This run uses the ASAP7 PDK with modified .lib files. The gates' delay, capacitance and power values were changed, so the results differ from those of the original ASAP7. The other PDK files (.lef, .gds, wire RC) are unchanged.

File: src/rtl/axis_framer.sv
// ---------------------------------------------------------------------------
// axis_framer
//   Framing stage in front of the AXI-Stream FIFO. Takes an unframed beat
//   stream and asserts m_last on every len-th beat. After each frame it
//   refuses input for k idle cycles. The output register drives the FIFO
//   write port directly.
//
//   Parameters
//     Data_width  width of the data path and of the k/len config inputs
//
//   Ports
//     clk        clock, rising edge
//     rst        asynchronous reset, active-low (0 = reset)
//     in_data    unframed input data
//     in_valid   input beat valid
//     in_ready   framer can accept an input beat
//     k          idle gap in cycles after each frame (latched at frame start)
//     len        beats per frame, 0 treated as 1 (latched at frame start)
//     m_data     framed output data (registered)
//     m_valid    output beat valid (registered)
//     m_last     last beat of frame (registered, only with m_valid)
//     m_ready    downstream can accept
//     busy       frame in progress or gap active
//     frame_cnt  [16 bits] completed frames delivered downstream, wrapping.
//                Present only when FRAMER_FRAME_CNT_EN is defined.
//
//   Optional feature macro: FRAMER_FRAME_CNT_EN
// ---------------------------------------------------------------------------
module axis_framer #(
    parameter int Data_width = 8
) (
    input  logic                  clk,
    input  logic                  rst,
    input  logic [Data_width-1:0] in_data,
    input  logic                  in_valid,
    output logic                  in_ready,
    input  logic [Data_width-1:0] k,
    input  logic [Data_width-1:0] len,
    output logic [Data_width-1:0] m_data,
    output logic                  m_valid,
    output logic                  m_last,
    input  logic                  m_ready,
`ifdef FRAMER_FRAME_CNT_EN
    output logic [15:0]           frame_cnt,
`endif
    output logic                  busy
);

    localparam logic [Data_width-1:0] ONE = Data_width'(1);

    typedef enum logic [1:0] {
        IDLE,
        BODY,
        GAP
    } state_t;

    state_t                state_q, state_n;
    logic [Data_width-1:0] cnt_q, cnt_n;
    logic [Data_width-1:0] gap_q, gap_n;
    logic [Data_width-1:0] len_q, len_n;
    logic [Data_width-1:0] k_q, k_n;
    logic [Data_width-1:0] data_n;
    logic                  valid_n;
    logic                  last_n;
    logic [Data_width-1:0] len_eff;
    logic                  is_last;
    logic                  in_fire;
    logic                  m_fire;

    // ------------------------------------------------------------------
    // State and output registers
    // ------------------------------------------------------------------
    always_ff @(posedge clk or negedge rst) begin
        if (!rst) begin
            state_q <= IDLE;
            cnt_q   <= '0;
            gap_q   <= '0;
            len_q   <= ONE;
            k_q     <= '0;
            m_data  <= '0;
            m_valid <= 1'b0;
            m_last  <= 1'b0;
        end else begin
            state_q <= state_n;
            cnt_q   <= cnt_n;
            gap_q   <= gap_n;
            len_q   <= len_n;
            k_q     <= k_n;
            m_data  <= data_n;
            m_valid <= valid_n;
            m_last  <= last_n;
        end
    end

    // ------------------------------------------------------------------
    // Next-state, handshakes and output register loading
    // ------------------------------------------------------------------
    always_comb begin
        state_n  = state_q;
        cnt_n    = cnt_q;
        gap_n    = gap_q;
        len_n    = len_q;
        k_n      = k_q;
        data_n   = m_data;
        valid_n  = m_valid;
        last_n   = m_last;
        is_last  = 1'b0;

        // Ready depends only on registered state and m_ready, so there is
        // no combinational path from in_valid to any m_* output.
        in_ready = (state_q != GAP) && (!m_valid || m_ready);
        in_fire  = in_valid && in_ready;
        m_fire   = m_valid && m_ready;
        len_eff  = (len == '0) ? ONE : len;

        unique case (state_q)
            IDLE: begin
                if (in_fire) begin
                    len_n = len_eff;
                    k_n   = k;
                    cnt_n = ONE;
                    gap_n = '0;
                    if (len_eff == ONE) begin
                        is_last = 1'b1;
                        state_n = (k != '0) ? GAP : IDLE;
                    end else begin
                        state_n = BODY;
                    end
                end
            end
            BODY: begin
                if (in_fire) begin
                    // cnt holds beats already accepted in this frame.
                    if (cnt_q == len_q - ONE) begin
                        is_last = 1'b1;
                        cnt_n   = '0;
                        gap_n   = '0;
                        state_n = (k_q != '0) ? GAP : IDLE;
                    end else begin
                        cnt_n = cnt_q + ONE;
                    end
                end
            end
            GAP: begin
                // Entered only with k_q > 0; stays exactly k_q cycles.
                if (gap_q == k_q - ONE) begin
                    gap_n   = '0;
                    state_n = IDLE;
                end else begin
                    gap_n = gap_q + ONE;
                end
            end
            default: state_n = IDLE;
        endcase

        if (in_fire) begin
            data_n  = in_data;
            valid_n = 1'b1;
            last_n  = is_last;
        end else if (m_fire) begin
            valid_n = 1'b0;
            last_n  = 1'b0;
        end
    end

    assign busy = (state_q != IDLE);

`ifdef FRAMER_FRAME_CNT_EN
    always_ff @(posedge clk or negedge rst) begin
        if (!rst) begin
            frame_cnt <= '0;
        end else if (m_valid && m_ready && m_last) begin
            frame_cnt <= frame_cnt + 16'd1;
        end
    end
`endif

endmodule

File: config.mk
export PLATFORM = asap7
export DESIGN_NAME = axis_framer
export DESIGN_NICKNAME = d
export VERILOG_FILES = /design/src/rtl/axis_framer.sv
export SDC_FILE = /design/constraint.sdc
export NUM_CORES = 1
export LEC_CHECK = 0
export BUFFER_PORTS_ARGS = -buffer_cell BUFx2_ASAP7_75t_R
export CAP_MARGIN = 5
export CORE_MARGIN = 0.75
export CORE_UTILIZATION = 43
export CORNER = WC
export CTS_CLUSTER_SIZE = 20
export DETAILED_ROUTE_END_ITERATION = 16
export GPL_TIMING_DRIVEN = 0
export PLACE_DENSITY = 0.62
export SYNTH_ARGS = -nofsm -noshare
export SYNTH_HDL_FRONTEND = slang
export SYNTH_SLANG_ARGS = --single-unit
export WC_NLDM_LIB_FILES = /design/modified/asap7sc7p5t_AO_RVT_SS_nldm_211120.lib /design/modified/asap7sc7p5t_INVBUF_RVT_SS_nldm_220122.lib /design/modified/asap7sc7p5t_OA_RVT_SS_nldm_211120.lib /design/modified/asap7sc7p5t_SIMPLE_RVT_SS_nldm_211120.lib /design/modified/asap7sc7p5t_SEQ_RVT_SS_nldm_220123.lib
File: constraint.sdc
# times in ps, capacitances in fF
create_clock -name clk -period 1920 [get_ports clk]
set_input_delay 384 -clock clk [delete_from_list [all_inputs] [get_ports clk]]
set_output_delay 384 -clock clk [all_outputs]
set_load 3 [all_outputs]
File: asap7_excerpts/config.mk
# From asap7/config.mk (excerpt)
# A value set with ?= is a default, which the design's own settings replace.
export DONT_USE_CELLS          = *x1p*_ASAP7* *xp*_ASAP7*
export DONT_USE_CELLS          += SDF* ICG*
export IO_PLACER_H             ?= M4
export IO_PLACER_V             ?= M5
export MIN_ROUTING_LAYER       ?= M2
export MIN_CLK_ROUTING_LAYER   ?= M4
export MAX_ROUTING_LAYER       ?= M7
File: asap7_excerpts/tech.lef
# From asap7/lef/asap7_tech_1x_201209.lef (excerpt)
LAYER M2
  TYPE ROUTING ;
  DIRECTION HORIZONTAL ;
  WIDTH 0.018 ;
  PITCH 0.045 0.036 ;
END M2
LAYER M3
  TYPE ROUTING ;
  DIRECTION VERTICAL ;
  PITCH 0.036 ;
  WIDTH 0.018 ;
END M3
LAYER M4
  TYPE ROUTING ;
  DIRECTION HORIZONTAL ;
  PITCH 0.048 ;
  WIDTH 0.024 ;
END M4
LAYER M5
  TYPE ROUTING ;
  DIRECTION VERTICAL ;
  PITCH 0.048 ;
  WIDTH 0.024 ;
END M5
LAYER M6
  TYPE ROUTING ;
  DIRECTION HORIZONTAL ;
  PITCH 0.064 ;
  WIDTH 0.032 ;
END M6
LAYER M7
  TYPE ROUTING ;
  DIRECTION VERTICAL ;
  PITCH 0.064 ;
  WIDTH 0.032 ;
  TYPE ROUTING ;
  DIRECTION VERTICAL ;
END M7
# From asap7/lef/asap7sc7p5t_28_R_1x_220121a.lef (excerpt)
SITE asap7sc7p5t
  CLASS CORE ;
  SIZE 0.054 BY 0.270 ;
END asap7sc7p5t
File: asap7_excerpts/setRC.tcl
# From asap7/setRC.tcl (excerpt)
# kohm/um and fF/um, for estimates until the routed wires are extracted.
set_layer_rc -layer M2 -resistance 4.62311E-02 -capacitance 1.84542E-01
set_layer_rc -layer M3 -resistance 3.63251E-02 -capacitance 1.53955E-01
set_layer_rc -layer M4 -resistance 2.03083E-02 -capacitance 1.89434E-01
set_layer_rc -layer M5 -resistance 1.93005E-02 -capacitance 1.71593E-01
set_layer_rc -layer M6 -resistance 1.18619E-02 -capacitance 1.76146E-01
set_layer_rc -layer M7 -resistance 1.25311E-02 -capacitance 1.47030E-01
set_wire_rc -signal -resistance 3.23151E-02 -capacitance 1.73323E-01
set_wire_rc -clock -resistance 5.13971E-02 -capacitance 1.44549E-01
File: asap7_excerpts/modified/cells.lib
/* Modified .lib (not the original ASAP7 values) */
/* An excerpt, not the whole library; the values are the modified ones that the flow read. Cells:
   for some kinds of gate, the type with the most total area after synthesis (run 1). It also covers
   part of the worst setup path after synthesis (run 1). Some of that path's arcs have their delay
   table, with only the index points near the path's slews and loads. Of an arc's conditions, only
   those that set its delay on the path are kept. The other tables are samples, cut to their first
   index points. All files have the units and conditions of the first. Everything else is left out.
   */
/* /design/modified/asap7sc7p5t_AO_RVT_SS_nldm_211120.lib (modified) */
library (asap7sc7p5t_AO_RVT_SS_nldm_211120) {
  delay_model : table_lookup;
  capacitive_load_unit (1,ff);
  leakage_power_unit : "1pW";
  time_unit : "1ps";
  voltage_unit : "1V";
  nom_voltage : 0.63;
  lu_table_template (delay_template_7x7_x1) {
    variable_1 : input_net_transition;
    variable_2 : total_output_net_capacitance;
  }
  power_lut_template (power_template_7x7_x1) {
    variable_1 : input_transition_time;
    variable_2 : total_output_net_capacitance;
  }
  cell (AO21x1_ASAP7_75t_R) {
    area : 0.08748;
    leakage_power () {
      value : 1531.75;
    }
    pin (Y) {
      direction : output;
      function : "(A1 * A2) + (B)";
      timing () {
        related_pin : "A1";
        timing_sense : positive_unate;
        timing_type : combinational;
        cell_rise (delay_template_7x7_x1) {
          index_1 ("5, 10, 20");
          index_2 ("0.72, 1.44, 2.88");
          values ( \
            "25.2663, 30.6428, 40.5484", \
            "26.5593, 31.939, 41.8431", \
            "29.06, 34.4046, 44.312" \
          );
        }
      }
      internal_power () {
        related_pin : "B";
        when : "(!A1 * !A2)";
        rise_power (power_template_7x7_x1) {
          index_1 ("5, 10, 20");
          index_2 ("0.72, 1.44, 2.88");
          values ( \
            "0.0718336, 0.0741901, 0.075991", \
            "0.0697529, 0.0722005, 0.0741716", \
            "0.0659271, 0.0680928, 0.0705451" \
          );
        }
      }
    }
    pin (A1) {
      direction : input;
      capacitance : 0.596827;
    }
    pin (A2) {
      direction : input;
      capacitance : 0.612772;
    }
    pin (B) {
      direction : input;
      capacitance : 0.613804;
    }
  }
}
/* /design/modified/asap7sc7p5t_INVBUF_RVT_SS_nldm_220122.lib (modified) */
library (asap7sc7p5t_INVBUF_RVT_SS_nldm_211120) {
  lu_table_template (delay_template_7x7_x1) {
    variable_1 : input_net_transition;
    variable_2 : total_output_net_capacitance;
  }
  cell (BUFx2_ASAP7_75t_R) {
    area : 0.0729;
    leakage_power () {
      value : 1716.17;
    }
    pin (Y) {
      direction : output;
      function : "A";
      timing () {
        related_pin : "A";
        timing_sense : positive_unate;
        timing_type : combinational;
        cell_rise (delay_template_7x7_x1) {
          index_1 ("10, 20");
          index_2 ("1.44, 2.88, 5.76, 11.52");
          values ( \
            "40.2454, 48.3872, 63.0158, 91.7243", \
            "45.7424, 53.8107, 68.605, 97.2009" \
          );
        }
      }
    }
    pin (A) {
      direction : input;
      capacitance : 0.440655;
    }
  }
  cell (INVx1_ASAP7_75t_R) {
    area : 0.04374;
    leakage_power () {
      value : 1046.59;
    }
    pin (Y) {
      direction : output;
      function : "!A";
      timing () {
        related_pin : "A";
        timing_sense : negative_unate;
        timing_type : combinational;
        cell_rise (delay_template_7x7_x1) {
          index_1 ("5, 10");
          index_2 ("0.72, 1.44, 2.88");
          values ( \
            "15.3015, 22.5199, 36.7732", \
            "18.0265, 25.2947, 39.5643" \
          );
        }
      }
    }
    pin (A) {
      direction : input;
      capacitance : 0.451437;
    }
  }
}
/* /design/modified/asap7sc7p5t_OA_RVT_SS_nldm_211120.lib (modified) */
library (asap7sc7p5t_OA_RVT_SS_nldm_211120) {
  lu_table_template (delay_template_7x7_x1) {
    variable_1 : input_net_transition;
    variable_2 : total_output_net_capacitance;
  }
  cell (OA211x2_ASAP7_75t_R) {
    area : 0.11664;
    leakage_power () {
      value : 3299.74;
    }
    pin (Y) {
      direction : output;
      function : "(A1 * B * C) + (A2 * B * C)";
      timing () {
        related_pin : "B";
        timing_sense : positive_unate;
        timing_type : combinational;
        when : "(A1 * !A2 * C)";
        cell_rise (delay_template_7x7_x1) {
          index_1 ("5, 10, 20");
          index_2 ("1.44, 2.88");
          values ( \
            "34.9745, 40.8202", \
            "36.2331, 42.1033", \
            "38.6114, 44.4756" \
          );
        }
      }
    }
    pin (A1) {
      direction : input;
      capacitance : 0.434417;
    }
    pin (A2) {
      direction : input;
      capacitance : 0.462147;
    }
    pin (B) {
      direction : input;
      capacitance : 0.350344;
    }
    pin (C) {
      direction : input;
      capacitance : 0.36015;
    }
  }
}
/* /design/modified/asap7sc7p5t_SIMPLE_RVT_SS_nldm_211120.lib (modified) */
library (asap7sc7p5t_SIMPLE_RVT_SS_nldm_211120) {
  lu_table_template (delay_template_7x7_x1) {
    variable_1 : input_net_transition;
    variable_2 : total_output_net_capacitance;
  }
  power_lut_template (power_template_7x7_x1) {
    variable_1 : input_transition_time;
    variable_2 : total_output_net_capacitance;
  }
  cell (AND2x2_ASAP7_75t_R) {
    area : 0.08748;
    leakage_power () {
      value : 4155.57;
    }
    pin (Y) {
      direction : output;
      function : "(A * B)";
      timing () {
        related_pin : "B";
        timing_sense : positive_unate;
        timing_type : combinational;
        cell_rise (delay_template_7x7_x1) {
          index_1 ("10, 20, 40");
          index_2 ("1.44, 2.88");
          values ( \
            "50.9846, 60.7578", \
            "56.5233, 66.2697", \
            "67.3457, 77.0524" \
          );
        }
      }
    }
    pin (A) {
      direction : input;
      capacitance : 0.510145;
    }
    pin (B) {
      direction : input;
      capacitance : 0.559042;
    }
  }
  cell (NAND2x1_ASAP7_75t_R) {
    area : 0.08748;
    leakage_power () {
      value : 1162.69;
    }
    pin (Y) {
      direction : output;
      function : "(!A) + (!B)";
      timing () {
        related_pin : "A";
        timing_sense : negative_unate;
        timing_type : combinational;
        cell_fall (delay_template_7x7_x1) {
          index_1 ("40, 80");
          index_2 ("0.72, 1.44, 2.88");
          values ( \
            "27.1229, 33.1957, 43.9698", \
            "34.522, 42.5439, 55.768" \
          );
        }
      }
    }
    pin (A) {
      direction : input;
      capacitance : 1.01739;
    }
    pin (B) {
      direction : input;
      capacitance : 1.01689;
    }
  }
  cell (NOR2x1_ASAP7_75t_R) {
    area : 0.08748;
    leakage_power () {
      value : 2353.4;
    }
    pin (Y) {
      direction : output;
      function : "(!A * !B)";
      timing () {
        related_pin : "A";
        timing_sense : negative_unate;
        timing_type : combinational;
        cell_rise (delay_template_7x7_x1) {
          index_1 ("5, 10, 20");
          index_2 ("0.72, 1.44");
          values ( \
            "20.3593, 27.1484", \
            "22.7421, 29.5816", \
            "26.8672, 33.7578" \
          );
        }
      }
    }
    pin (A) {
      direction : input;
      capacitance : 0.836782;
    }
    pin (B) {
      direction : input;
      capacitance : 0.850532;
    }
  }
  cell (OR2x2_ASAP7_75t_R) {
    area : 0.08748;
    pin (Y) {
      direction : output;
      function : "(A) + (B)";
      timing () {
        related_pin : "B";
        timing_sense : positive_unate;
        timing_type : combinational;
        cell_fall (delay_template_7x7_x1) {
          index_1 ("20, 40, 80");
          index_2 ("1.44, 2.88, 5.76");
          values ( \
            "53.9249, 61.2006, 73.1704", \
            "62.6003, 69.8184, 81.7249", \
            "76.3546, 83.8958, 96.1927" \
          );
        }
      }
    }
    pin (A) {
      direction : input;
      capacitance : 0.496686;
    }
    pin (B) {
      direction : input;
      capacitance : 0.511162;
    }
  }
  cell (OR4x1_ASAP7_75t_R) {
    area : 0.10206;
    leakage_power () {
      value : 1156.9;
    }
    pin (Y) {
      direction : output;
      function : "(A) + (B) + (C) + (D)";
    }
    pin (A) {
      direction : input;
      capacitance : 0.581687;
    }
    pin (B) {
      direction : input;
      capacitance : 0.535374;
    }
    pin (C) {
      direction : input;
      capacitance : 0.531146;
    }
    pin (D) {
      direction : input;
      capacitance : 0.551193;
    }
  }
  cell (TIEHIx1_ASAP7_75t_R) {
    area : 0.04374;
    leakage_power () {
      value : 1.8282;
    }
    pin (H) {
      direction : output;
      function : "1";
    }
  }
  cell (XNOR2x2_ASAP7_75t_R) {
    area : 0.16038;
    leakage_power () {
      value : 4985.54;
    }
    pin (Y) {
      direction : output;
      function : "(A * B) + (!A * !B)";
      timing () {
        related_pin : "B";
        timing_sense : negative_unate;
        timing_type : combinational;
        when : "!A";
        cell_rise (delay_template_7x7_x1) {
          index_1 ("40, 80, 160");
          index_2 ("1.44, 2.88");
          values ( \
            "53.9775, 59.3729", \
            "62.0188, 67.399", \
            "72.8314, 78.2512" \
          );
        }
      }
      internal_power () {
        related_pin : "B";
        when : "!A";
        rise_power (power_template_7x7_x1) {
          index_1 ("5, 10, 20");
          index_2 ("1.44, 2.88, 5.76");
          values ( \
            "0.387133, 0.392656, 0.398003", \
            "0.38359, 0.388997, 0.394365", \
            "0.380096, 0.385535, 0.390928" \
          );
        }
      }
    }
    pin (A) {
      direction : input;
      capacitance : 0.766862;
    }
    pin (B) {
      direction : input;
      capacitance : 0.729972;
    }
  }
}
/* /design/modified/asap7sc7p5t_SEQ_RVT_SS_nldm_220123.lib (modified) */
library (asap7sc7p5t_SEQ_RVT_SS_nldm_220123) {
  lu_table_template (delay_template_7x7) {
    variable_1 : input_net_transition;
    variable_2 : total_output_net_capacitance;
  }
  power_lut_template (passive_power_template_7x1) {
    variable_1 : input_transition_time;
  }
  cell (DFFASRHQNx1_ASAP7_75t_R) {
    area : 0.37908;
    leakage_power () {
      value : 7408.12;
    }
    pin (QN) {
      direction : output;
      function : "IQN";
      timing () {
        related_pin : "CLK";
        timing_sense : non_unate;
        timing_type : rising_edge;
        cell_rise (delay_template_7x7) {
          index_1 ("5, 10, 20");
          index_2 ("0.72, 1.44, 2.88");
          values ( \
            "95.7721, 106.098, 123.221", \
            "98.1114, 108.456, 125.574", \
            "102.834, 113.188, 130.308" \
          );
        }
      }
    }
    pin (CLK) {
      direction : input;
      capacitance : 0.433982;
      internal_power () {
        when : "(!D * !RESETN * !SETN * !QN)";
        rise_power (passive_power_template_7x1) {
          index_1 ("5, 10");
          values ( \
            "0.171937, 0.170664" \
          );
        }
      }
    }
    pin (D) {
      direction : input;
      capacitance : 0.527811;
    }
    pin (RESETN) {
      direction : input;
      capacitance : 0.704025;
    }
    pin (SETN) {
      direction : input;
      capacitance : 1.02641;
    }
    ff (IQN,IQNN) {
      clear : "!SETN";
      clocked_on : "CLK";
      next_state : "!D";
      preset : "!RESETN";
    }
  }
}
Results with the modified .lib:
# --- Word-level counts from Yosys, hierarchy flattened ---
# Cells that the tools add are included.
# W data, S select, Z words.
op_classes:
  eq_ne: 10
  reduce_logical: 17
  add_sub_neg: 4
  mux: 24
op_table:
  columns: ["operator", "count"]
  rows:
  - ["$mux W8", 8]
  - ["$pmux W8 S3", 1]
  - ["$add A8 B1 Y8 const B", 2]
  - ["$eq A8 B8 Y1", 2]
  - ["$pmux W8 S2", 1]
  - ["$reduce_bool A8 Y1", 2]
  - ["$sub A8 B1 Y8 const B", 2]
  - ["$mux W2", 7]
  - ["$ne A2 B2 Y1 const B", 5]
  - ["$eq A8 B1 Y1 const B", 1]
  - ["$logic_not A8 Y1", 1]
  - ["$reduce_and A4 Y1", 2]
  - ["$pmux W2 S3", 1]
  - ["$reduce_bool A2 Y1", 3]
  - ["$mux W1", 5]
  - ["$logic_and A1 B1 Y1", 3]
  - ["$reduce_and A3 Y1", 1]
  - ["$reduce_bool A3 Y1", 1]
  - ["$eq A2 B1 Y1 const B", 1]
  - ["$eq A2 B2 Y1 const B", 1]
  - ["$logic_not A2 Y1", 1]
  - ["$pmux W1 S2", 1]
  - ["$reduce_and A2 Y1", 1]
  - ["$logic_not A1 Y1", 1]
  - ["$logic_or A1 B1 Y1", 1]
totals:
  out_inout_bits: 12
  regBits: 44
  word_cells: 63

# --- Logic depth before layout (Yosys ltp) ---
# Gate-level depths: netlist (run 1).
logic_depth:
  word_depth: 6
  ltp_mapped: 7
  depth_no_buf: 6

# --- Worst setup path after synthesis (run 1) ---
# No wires, ideal clock.
synth_timing:
  path_kind: "input to register"
  start: "input port in_valid"
  end: "register cnt_q[6]"
  required_ps: 1873.0
  path_buffers: 1
  setup_slack_ps: 1083.6
  cell_stages: 7
  arrival_ps: 789.3
  cell_sequence: "OA211x2 BUFx2 NAND2x1 OR2x2 OR4x1 XNOR2x2 AND2x2"
synth_between:
  elab_chain_len: 3
  word_cells_on_any_way: 4
  classes_between: "eq/ne: 2; reduce/logical: 2"
synth_rtl:
  columns: ["element", "line_no", "source"]
  rows:
  - ["start: declaration", "35", "input logic in_valid,"]
  - ["$logic_and A1 B1 Y1 (*)", "112", "in_fire = in_valid && in_ready;"]
  - ["$ne A2 B2 Y1 (no source line)", null, null]
  - ["$reduce_and A3 Y1 (no source line) (*)", null, null]
  - ["end signal: assignment", "85", "cnt_q <= cnt_n;"]
  - ["end: declaration", "58", "logic [Data_width-1:0] cnt_q, cnt_n;"]
# Mark *: on every way between the ends. The rest lies on a longest branch, timed or not.
# A chain may end at the register's enable or synchronous reset.

# --- Worst setup path in the final report (run 1) ---
layout_timing:
  start: "input port m_ready"
  end: "output port in_ready"
layout_between:
  elab_chain_len: 2
layout_rtl:
  columns: ["element", "line_no", "source"]
  rows:
  - ["start: declaration", "42", "input logic m_ready,"]
  - ["$logic_or A1 B1 Y1", "111", "in_ready = (state_q != GAP) && (!m_valid || m_ready);"]
  - ["$logic_and A1 B1 Y1", "111", null]
  - ["end: declaration", "36", "output logic in_ready,"]
# No other way between the ends.

# --- Use of the excerpt's cells after synthesis (run 1) ---
synth_cells_by_type:
  columns: ["cell_type", "count", "area_um2"]
  rows:
  - ["DFFASRHQNx1", 44, 16.680]
  - ["AO21x1", 35, 3.062]
  - ["XNOR2x2", 16, 2.566]
  - ["NOR2x1", 22, 1.925]
  - ["AND2x2", 17, 1.487]
  - ["INVx1", 31, 1.356]
  - ["OR4x1", 7, 0.714]
  - ["OA211x2", 6, 0.700]
  - ["BUFx2", 7, 0.510]
  - ["NAND2x1", 5, 0.437]
  - ["OR2x2", 3, 0.262]
  - ["TIEHIx1", 1, 0.044]
  - ["types not in the excerpt (25)", 66, 8.194]
  - ["all cells", 260, 37.937]

# --- Cell delays on the worst setup path before layout (run 1) ---
# No wires, ideal clock.
synth_path_start:
  path_kind: "input to register"
  port_arrival_ps: 384.0
synth_arcs:
  columns: ["cell_type", "arc", "edges", "input_slew_ps", "fanout", "output_load_fF", "arc_delay_ps"]
  rows:
  - ["OA211x2", "B -> Y", "rise -> rise", 0.0, 1, 0.44, 29.7]
  - ["BUFx2", "A -> Y", "rise -> rise", 15.5, 6, 4.82, 61.3]
  - ["NAND2x1", "A -> Y", "rise -> fall", 61.0, 2, 1.08, 34.6]
  - ["OR2x2", "B -> Y", "fall -> fall", 44.3, 4, 2.73, 70.6]
  - ["OR4x1", "D -> Y", "fall -> fall", 35.2, 4, 2.60, 106.5]
  - ["XNOR2x2", "B -> Y", "fall -> rise", 59.0, 1, 0.56, 54.5]
  - ["AND2x2", "B -> Y", "rise -> rise", 16.1, 1, 0.53, 48.2]
synth_path_end:
  arrival_ps: 789.3
  required_ps: 1873.0
  setup_slack_ps: 1083.6

Results with the modified .lib:
==> metrics, run 1 <==
DRT iter0 DRCs=67; Global Route M3 Usage=0.142; vias=2592; M4 usage=0.0184; routability cong.=0.535; crit path DAT=between 500 and 600 ps; diode count=0; CTS Buf Count=5; post-synthesis adder-cell area fraction=0; Worst-Skew Late Latency=between 100 and 150 ps; XOR/XNOR Fraction of Synth Area=0.102; crit path kind=input pin to output port; Pleak=623 nW; P_sw=about 0.040 mW; die area=119 µm²; skew final=~13 ps; Hold Crit Class=register to register; M2 Use GR=0.161; Worst setup SP type=input pin; core area=85.8 µm²; Max Buffers Root-to-Sink=2; Congestion Overflow GR=0; PostCTS Resize Cnt=0; Final Critical Period=914 ps; Sequential Power Share=0.344; Ports=40; DR pass1 iterations=3; Slowest-stage cell, CP=BUFx2; DRC=0; vias in the first global route=2516; #FFs+latches synth=44; Initial Util=0.442; Int Pwr=0.0536 mW; Clk pin slew, worst setup/hold paths=95 ps; M4 wire length=35 µm; share of layout cells above drive strength 1=0.350; RSZ-0062 raised after global routing=false; Post-Syn Area=37.9 µm²; post-route insts no fill=about 420; Yosys top cell area share=0.440; Mean Syn Cell Area=0.146 µm²; Max VDD drop=0.489 mV; Final Hold Fails=0; count of buffers from port buffering=39; PwrDens=2060 nW/µm²; htree depth=2; Tcrit/Tclk final=0.476; synth top area cells=DFFASRHQNx1 44%, AO21x1 8.1%, XNOR2x2 6.8%; Clk pwr share=0.094; P&R area growth vs syn=20.4%; Comb power frac=0.562; Yosys cell types=37; Die H=10.9 µm; Gate Count Post-Synth=260; async set-reset flop share out of synthesis=1.00; top_reg_cell synth=DFFASRHQNx1; fillers=495; worst path required time=1536 ps; Routed Antenna Nets=0; maximum capacitance violations=0; layout net count=379; Post-DP HPWL=between 500 and 600 µm; first-pass GRT wire length=1120 µm; count of endpoints failing setup in the final report=0; Yosys Warn Count=1; post-synthesis simple-gate area fraction=0.218; postcts setup bufs=0; Post-CTS Hold Buffers=0; DIE WIDTH=10.9 µm; Max-slew headroom=0.596; Critical Path Sink Type=output port; Slew Viols, Final=0; Cell Rows=34; total wire length=657 µm; largest net degree at the start of global routing=17; M3 WL=~320 µm; max frequency=1090 MHz; placed insts=412; switch share=0.425; # clock sinks=44; per-cell routed wire length=1.57 µm; Worst Tran Pin Value=129 ps; Setup TNS Final=0 ps; Compound-Gate Fraction of Synth Area=0.182; post-synthesis sequential area ratio=0.440; wl on M2=roughly 280 µm; cell chosen for the clock root=BUFx2; Yosys top cell by area=DFFASRHQNx1; crit-path max cell delay=56 ps; combinational family with the most area after synthesis=simple AND/OR/NAND/NOR gates; global-route usage over all layers=0.0707; Vias per Instance=between 6 and 7; CTS tree=done; Crit path top cell by count=BUFx2; critical path fanouts, max=5; worst path cell trace=BUFx2 > OA21x2 > BUFx2; outcome=finished, final reports clean; grt peak-use layer=M2
[stage by stage]
step           instance area (µm²)  utilization  power, mW  setup WS (ps)  hold slack, ps
2_1_floorplan                 39.8            -     0.0777           1084             108
3_3_place_gp                  44.6        0.521     0.0853           1002             116
3_5_place_dp                  45.1        0.526     0.0859           1002             116
4_1_cts                       45.7        0.532     0.0949           1006             114
5_1_grt                       45.7        0.532     0.0990           1003             118
6_report                      45.7        0.532     0.0942           1006             115
[flip-flops by register name, summed over array words and instances, names as in the netlist]
signal   flops
cnt_q        8
m_last       1
m_data       8
state_q      2
k_q          8
m_valid      1
gap_q        8
len_q        8
[placed cells by master (no fill, tap or decap), types with 6 or more instances in the layout]
cell type / Yosys / final
BUFx2: 7 / 50
OA211x2: 6 / 6
AND3x1: 9 / 9
DFFASRHQNx1: 44 / 44
AND4x1: 7 / 7
AO21x1: 35 / 35
INVx1: 31 / 31
XOR2x2: 7 / 7
XNOR2x2: 16 / 16
OR4x1: 7 / 7
NOR2x1: 22 / 22
AND2x2: 17 / 17
TIEHIx1: 1 / 44
[critical path: cells and delay by family]
family	cells	cell delay, ps
AOI/OAI and AO/OA	1	40
buffers and inverters	2	106
[per-layer routing]
metal | vias to the layer above | share of wire
M3 | 113 | 0.49
M2 | 1434 | 0.42
M6 | 0 | 0
M1 | 1017 | -
M7 | - | 0
M4 | 28 | 0.053
M5 | 0 | 0.037
[cell families (layout without fill, tap and decap cells)]
kind of cell | count (synthesis) | count (layout)
AND/OR/NAND/NOR | 85 | 85
AO/OA/AOI/OAI | 65 | 65
flip-flops | 44 | 44
buffers and inverters | 41 | 89
XOR/XNOR | 24 | 24
other | 1 | 44
[path summary, 6_finish.rpt]
| kind | startpoint | end | slack (ps) | depth (start not counted) |
|---|---|---|---|---|
| max | m_ready | in_ready | 1006 | 3 |
| min | m_valid | m_valid | 115 | 1 |
| max reg2reg | len_q[1] | cnt_q[7] | 1190 | 7 |
| min reg2reg | m_valid | m_valid | 115 | 1 |
| max in group asynchronous | rst | len_q[0] | 1508 | 2 |
| min in group asynchronous | rst | k_q[3] | 234 | 1 |
[power groups by stage]
stage / registers [mW] / clock network, mW / logic, mW
after CTS: 0.0325 / 0.00920 / 0.0532
after global placement: 0.0329 / 0 / 0.0524
after global routing: 0.0332 / 0.00987 / 0.0559
final: 0.0324 / 0.00886 / 0.0530
after detailed placement: 0.0329 / 0 / 0.0531
after floorplan: 0.0315 / 0 / 0.0462
[synthesized netlist by cell type (all sizes together), types with 4 or more instances]
master / n
AO21: 35
INV: 31
NOR2: 22
AND3: 10
DFFASRHQN: 44
XOR2: 7
OR4: 8
XNOR2: 17
AND2: 19
NAND2: 5
OAI21: 5
OR3: 4
AOI21: 4
AND4: 8
OA211: 6
BUF: 10
OA21: 5
[area by class of cell]
type	count	area, µm²	share of cell area
Clock buffer	5	0.365	0.00798
Inverter	31	1.36	0.0297
Sequential cell	44	16.7	0.365
Tap cell	68	1.98	0.0434
Timing Repair Buffer	41	3.32	0.0728
Multi-Input combinational cell	174	19.0	0.417
Buffer	10	0.831	0.0182
Clock inverter	2	0.175	0.00383
Tie cell	44	1.92	0.0421
Note: power is estimated with default switching activity, not from simulation.
==> run 2: changes to the inputs <==
--- a/config.mk
+++ b/config.mk
@@ -5,6 +5,7 @@
 export SDC_FILE = /design/constraint.sdc
 export NUM_CORES = 1
 export LEC_CHECK = 0
+export ABC_AREA = 1
 export BUFFER_PORTS_ARGS = -buffer_cell BUFx2_ASAP7_75t_R
 export CAP_MARGIN = 5
 export CORE_MARGIN = 0.75
==> constraint.sdc (replaced) <==
# times in ps, capacitances in fF
create_clock -name clk -period 855 [get_ports clk]
set_input_delay 171 -clock clk [delete_from_list [all_inputs] [get_ports clk]]
set_output_delay 171 -clock clk [all_outputs]
set_load 3 [all_outputs]
Results with the modified .lib:
==> metrics, run 2 <==
Critical Path Sink Type=output port; async set-reset flop share out of synthesis=1.00 (unchanged); Final Hold Fails=0 (unchanged); cell chosen for the clock root=BUFx2; Worst setup SP type=register; P&R area growth vs syn=19.4%; global-route usage over all layers=0.0703 (-0.000491); CTS Buf Count=5 (unchanged); DR pass1 iterations=2 (-1); #FFs+latches synth=44 (unchanged); Setup TNS Final=0 ps (unchanged); diode count=0 (unchanged); crit-path max cell delay=168 ps (+112 ps); Cell Rows=36 (+5.9%); wl on M2=302 µm (+9.4%); Vias per Instance=5.92 (-4.4%); Crit path top cell by count=BUFx2; Slowest-stage cell, CP=DFFASRHQNx1; M4 wire length=51 µm (+46%); Mean Syn Cell Area=0.137 µm² (-5.9%); Max-slew headroom=0.426 (-0.170); Finished Core Util=0.525 (-0.00727); synth top area cells=DFFASRHQNx1 39%, OAI21x1 11%, XOR2x2 7.6%; # clock sinks=44 (unchanged); PwrDens=4370 nW/µm² (+110%); worst path cell trace=INVx2 > NOR2x1 > BUFx2 > INVx1 > BUFx2; per-cell routed wire length=1.52 µm (-3.1%); Tcrit/Tclk final=0.942; placed insts=464 (+13%); post-route insts no fill=474 (+13%); Post-DP HPWL=580 µm (+12%); Hold Crit Class=input pin to async pin; most frequent cells in the layout=47 x BUFx2, 45 x INVx1, 44 x DFFASRHQNx1, 44 x TIEHIx1, 40 x OAI21x1; DRC=0 (unchanged); fillers=519 (+4.8%); Yosys top cell by area=DFFASRHQNx1; post-synthesis sequential area ratio=0.395 (-0.0450); commonest non-fill, non-tap cell in the layout=BUFx2; Die H=11.4 µm (+4.8%); Routed Antenna Nets=0 (unchanged); count of buffers from port buffering=39 (unchanged); vias in the first global route=2688 (+6.8%); RR Startpoint=len_q[0]; Yosys cell types=29 (-22%); worst path required time=684 ps (-852 ps); maximum capacitance violations=0 (unchanged); worst path bufs/invs=4 (+2); Post-CTS Hold Buffers=0 (unchanged); Yosys top cell area share=0.395 (-0.0450); Yosys Warn Count=1 (unchanged); Gate Count Post-Synth=308 (+18%); die area=130 µm² (+9.8%); crit path DAT=634 ps (+104 ps); Top Layer Used=M5; Max Buffers Root-to-Sink=2 (unchanged); Worst Tran Pin Value=184 ps (+54.4 ps); cell family with the largest share of critical-path delay=buffers and inverters; DRT iter0 DRCs=38 (-43%); count of endpoints failing setup in the final report=0 (unchanged); Slew Viols, Final=0 (unchanged); Congestion Overflow GR=0 (unchanged); layout net count=429 (+13%); core area=96.1 µm² (+12%); Post-DP Area=49.6 µm² (+10%); Initial Util=0.440 (-0.00232); Clk pin slew, worst setup/hold paths=101 ps (+6 ps); outcome=finished, final reports clean; routability cong.=0.530 (-0.80%); max frequency=1240 MHz; Max VDD drop=1.17 mV (+140%); DIE WIDTH=11.4 µm (+4.8%); Pleak=702 nW (+13%); top post-synthesis cells by count=46 x INVx1, 44 x DFFASRHQNx1, 40 x OAI21x1, 27 x AO21x1; Worst-Skew Late Latency=134 ps (+4 ps); skew final=16.1 ps (+3.05 ps); total wire length=720 µm (+9.6%); Final Critical Period=805 ps; first-pass GRT wire length=1230 µm (+9.9%); largest net degree at the start of global routing=19 (+2); Ports=40 (unchanged); crit path kind=register to output port; most numerous cell in the Yosys netlist=INVx1; M3 WL=355 µm (+11%); critical path fanouts, max=10 (+5); Post-Syn Area=42.3 µm² (+11%); post-layout instance area=50.4 µm² (+10%); timing startpoint of the critical path=state_q[1]; share of layout cells above drive strength 1=0.301 (-0.0494); vias=2804 (+8.2%); CTS tree=done; htree depth=2 (unchanged); RSZ-0062 raised after global routing=false; top_reg_cell synth=DFFASRHQNx1
## run 2: cell count changes after synthesis, moves of 4 or more
cell / change
OA211x2: -5
XNOR2x2: -10
AND2x2: -5
AO21x1: -8
NAND2x1: +21
XOR2x2: +13
NOR2x1: +4
OAI21x1: +35
NOR3x1: +4
OA21x2: +10
INVx1: +15
AND4x1: -6
## run 2: layout make-up
type                       instances  area (µm²)  area share
tap                               72        2.10      0.0416
multi-input combinational        208        22.7       0.450
timing repair buffer              43        3.56      0.0705
clock buffer                       5       0.365     0.00723
inverter                          48        2.14      0.0425
sequential                        44        16.7       0.331
tie                               44        1.92      0.0382
clock inverter                     3       0.262     0.00520
buffer                             7       0.729      0.0145
## run 2: kinds of logic after synthesis
family | after synthesis | share of synthesized area
AND/OR/NAND/NOR | 91 | 0.207
AO/OA/AOI/OAI | 90 | 0.227
buffers and inverters | 55 | 0.0676
flip-flops | 44 | 0.395
XOR/XNOR | 27 | 0.103
other | 1 | 0.00103
## run 2: path summary, 6_finish.rpt
kind,end,depth (start not counted),slack (ps)
max reg2reg,gap_q[4],10,113
max,busy,5,50
min in group clk,k_q[1],2,51
max in group asynchronous,cnt_q[6],2,708
min,len_q[5],1,14
min reg2reg,m_last,1,95
## run 2: through the flow
step,power [mW],hold slack [ps],setup WS [ps]
floorplan,0.180,93.7,182
global placement,0.198,97.5,130
detailed placement,0.200,97.6,125
CTS,0.222,11.5,10.8
global route,0.232,5.56,15.3
finish,0.221,13.5,50.0
## run 2: layer usage
layer | track usage | vias up
M7 | 0 | -
M6 | 0 | 0
M5 | 0.0131 | 0
M4 | 0.0256 | 17
M3 | 0.143 | 100
M2 | 0.160 | 1560
M1 | - | 1127
## run 2: where the power goes
part	leakage (nW)	internal (mW)	switching (mW)	total, mW
logic	512	0.0578	0.0771	0.135
registers	180	0.0507	0.0130	0.0640
clock network	10.6	0.00506	0.0162	0.0213
## run 2: timing repair
action,CTS,global route
endpoints found under the setup margin,1,1
resized for setup,1,0
cloned,0,0
setup buffers,0,2
==> run 3: changes to the inputs <==
--- a/config.mk
+++ b/config.mk
@@ -11,10 +11,11 @@
 export CORE_MARGIN = 0.75
 export CORE_UTILIZATION = 43
 export CORNER = WC
+export CTS_CLUSTER_DIAMETER = 30
 export CTS_CLUSTER_SIZE = 20
 export DETAILED_ROUTE_END_ITERATION = 16
 export GPL_TIMING_DRIVEN = 0
-export PLACE_DENSITY = 0.62
+export PLACE_DENSITY = 0.64
 export SYNTH_ARGS = -nofsm -noshare
 export SYNTH_HDL_FRONTEND = slang
 export SYNTH_SLANG_ARGS = --single-unit
==> constraint.sdc (replaced) <==
# times in ps, capacitances in fF
create_clock -name clk -period 711 [get_ports clk]
set_input_delay 142.2 -clock clk [delete_from_list [all_inputs] [get_ports clk]]
set_output_delay 142.2 -clock clk [all_outputs]
set_load 3 [all_outputs]
Results with the modified .lib:
==> metrics, run 3 (synthesized netlist as in run 2, its figures left out) <==
Int Pwr=0.146 mW (+29%); Worst Tran Pin Value=181 ps (-2.78 ps); DRT iter0 DRCs=63 (+66%); timing startpoint of the critical path=state_q[1]; cell count along the critical path=5 (unchanged); routability cong.=0.529 (-0.25%); P_sw=0.133 mW (+25%); Hold Crit Class=input pin to async pin; total power=0.280 mW (+27%); crit path kind=register to output port; htree depth=2 (unchanged); Vias per Instance=6.00 (+1.5%); Final Critical Period=682 ps; Sequential Power Share=0.271 (-0.019); Critical Path Sink Type=output port; crit path DAT=540 ps (-94 ps); placed insts=464 (unchanged); CTS Buf Count=5 (unchanged); Ports=40 (unchanged); share of layout cells above drive strength 1=0.339 (+0.0380); RSZ-0062 raised after global routing=false; WHS=17.6 ps (+4.04 ps); post-route insts no fill=485 (+2.3%); Tcrit/Tclk final=0.959; Placement Setup Slack=-19.7 ps (-144 ps); maximum capacitance violations=0 (unchanged); Pleak=736 nW (+4.8%); end of the critical path=busy; worst path bufs/invs=4 (unchanged); die area=130 µm² (unchanged); outcome=finished, final reports clean; DRC=0 (unchanged); Worst R2R Setup Slack=40 ps (-73 ps); Comb power frac=0.636 (+0.022); DR pass1 iterations=3 (+1); Finished Core Util=0.541 (+0.0156); Setup TNS Final=0 ps (unchanged); Max-slew headroom=0.435 (+0.00869); Routed Antenna Nets=0 (unchanged); most frequent cells in the layout=44 x BUFx2, 44 x DFFASRHQNx1, 44 x TIEHIx1; DIE WIDTH=11.4 µm (unchanged); crit-path max cell delay=165 ps (-3 ps); Max VDD drop=1.51 mV (+29%); switch share=0.475 (-0.00657); largest net degree at the start of global routing=20 (+1); vias=2911 (+3.8%); post-layout instance area=51.9 µm² (+3.0%); first-pass GRT wire length=1250 µm (+2.0%); worst path required time=569 ps (-115 ps); Clk pwr share=0.093 (-0.003); layout net count=440 (+2.6%); RR Startpoint=state_q[1]; Clk pin slew, worst setup/hold paths=100 ps (about the same); Worst R2R End=len_q[7]; Post-DP Area=49.6 µm² (unchanged); Slew Viols, Final=0 (unchanged); Max Buffers Root-to-Sink=2 (unchanged); Congestion Overflow GR=0 (unchanged); Worst setup SP type=register; cell family with the largest share of critical-path delay=buffers and inverters; diode count=0 (unchanged); core area=96.1 µm² (unchanged); Final Hold Fails=0 (unchanged); worst reg2reg path depth=8 (-2); Initial Util=0.440 (unchanged); M2 Use GR=0.156 (-0.00437); global-route usage over all layers=0.0726 (+0.00231); CTS tree=done; grt peak-use layer=M2; P&R area growth vs syn=22.9%; M4 usage=0.0295 (+0.00391); skew final=15.8 ps (-0.303 ps); Worst-Skew Late Latency=135 ps (about the same); count of buffers from port buffering=39 (unchanged); Global Route M3 Usage=0.151 (+0.00740); # clock sinks=44 (unchanged); PwrDens=5390 nW/µm² (+23%); Cell Rows=36 (unchanged); vias in the first global route=2823 (+5.0%); critical path fanouts, max=10 (unchanged); total wire length=748 µm (+3.9%); worst path cell trace=INVx3 > NOR2x2 > BUFx6f > INVx2 > BUFx3; count of endpoints failing setup in the final report=0 (unchanged); max frequency=1470 MHz; Final WS setup=29.1 ps (-20.9 ps); cell chosen for the clock root=BUFx2; Die H=11.4 µm (unchanged); Post-DP HPWL=593 µm (+2.2%); per-cell routed wire length=1.54 µm (+1.5%); Slowest-stage cell, CP=DFFASRHQNx1
-- run 3: changes by cell type in the layout (fill, tap and decap cells not counted), moves of 2 or more --
cell,delta
BUFx3,+11
INVx3,+2
INVx5,+2
NAND2x2,+2
NOR2x2,+2
NOR2x1,-2
BUFx6f,+3
NAND2x1,-2
BUFx2,-3
INVx1,-3
-- run 3: power groups by stage --
stage | clock, mW | sequential (mW) | combinational (mW)
finish | 0.0260 | 0.0759 | 0.178
global route | 0.0283 | 0.0773 | 0.188
CTS | 0.0265 | 0.0754 | 0.172
detailed placement | 0 | 0.0788 | 0.161
global placement | 0 | 0.0784 | 0.159
floorplan | 0 | 0.0763 | 0.140
-- run 3: layout make-up --
class | count | area, µm²
plain buffers | 7 | 0.816
clock buffers | 5 | 0.365
tie cells | 44 | 1.92
repair buffers | 54 | 4.65
clock inverters | 3 | 0.262
flip-flops and latches | 44 | 16.7
inverters | 48 | 2.22
multi-input cells | 208 | 22.9
fillers | 544 | 44.1
well taps | 72 | 2.10
-- run 3: timing repair --
action                                  4_1_cts  5_1_grt
resized for setup                             6       12
cloned                                        0        0
endpoints found under the setup margin       16       35
setup buffers                                 7        5
hold endpoints to repair                      6        0
pin swaps                                     1        0
hold buffers                                  1        0
-- run 3: worst min path at each step --
stage          slack (ps)  cells after the start       end    from
6_report               18                      2  len_q[5]     rst
5_1_grt                 6                      2  len_q[5]     rst
4_1_cts                15                      2  len_q[5]     rst
3_5_place_dp           99                      1    m_last  m_last
3_3_place_gp           97                      1    m_last  m_last
2_1_floorplan          88                      0  len_q[0]     rst
-- run 3: layer usage --
| metal | routed length [µm] | share of wire | vias to the layer above |
|---|---|---|---|
| M6 | 0 | 0 | 0 |
| M7 | 0 | 0 | - |
| M3 | 368 | 0.49 | 125 |
| M5 | 18 | 0.024 | 0 |
| M2 | 302 | 0.40 | 1618 |
| M1 | - | - | 1149 |
| M4 | 60 | 0.080 | 19 |
-- run 3: worst register-to-register path, stage delays in order, from the launching register on --
cell and delay, ps:
DFFASRHQNx1 156, BUFx6f 67, NOR2x2 42, AO21x2 58, NOR2x1 79, NAND2x2 67
BUFx3 99, NAND2x1 41, OA21x2 35
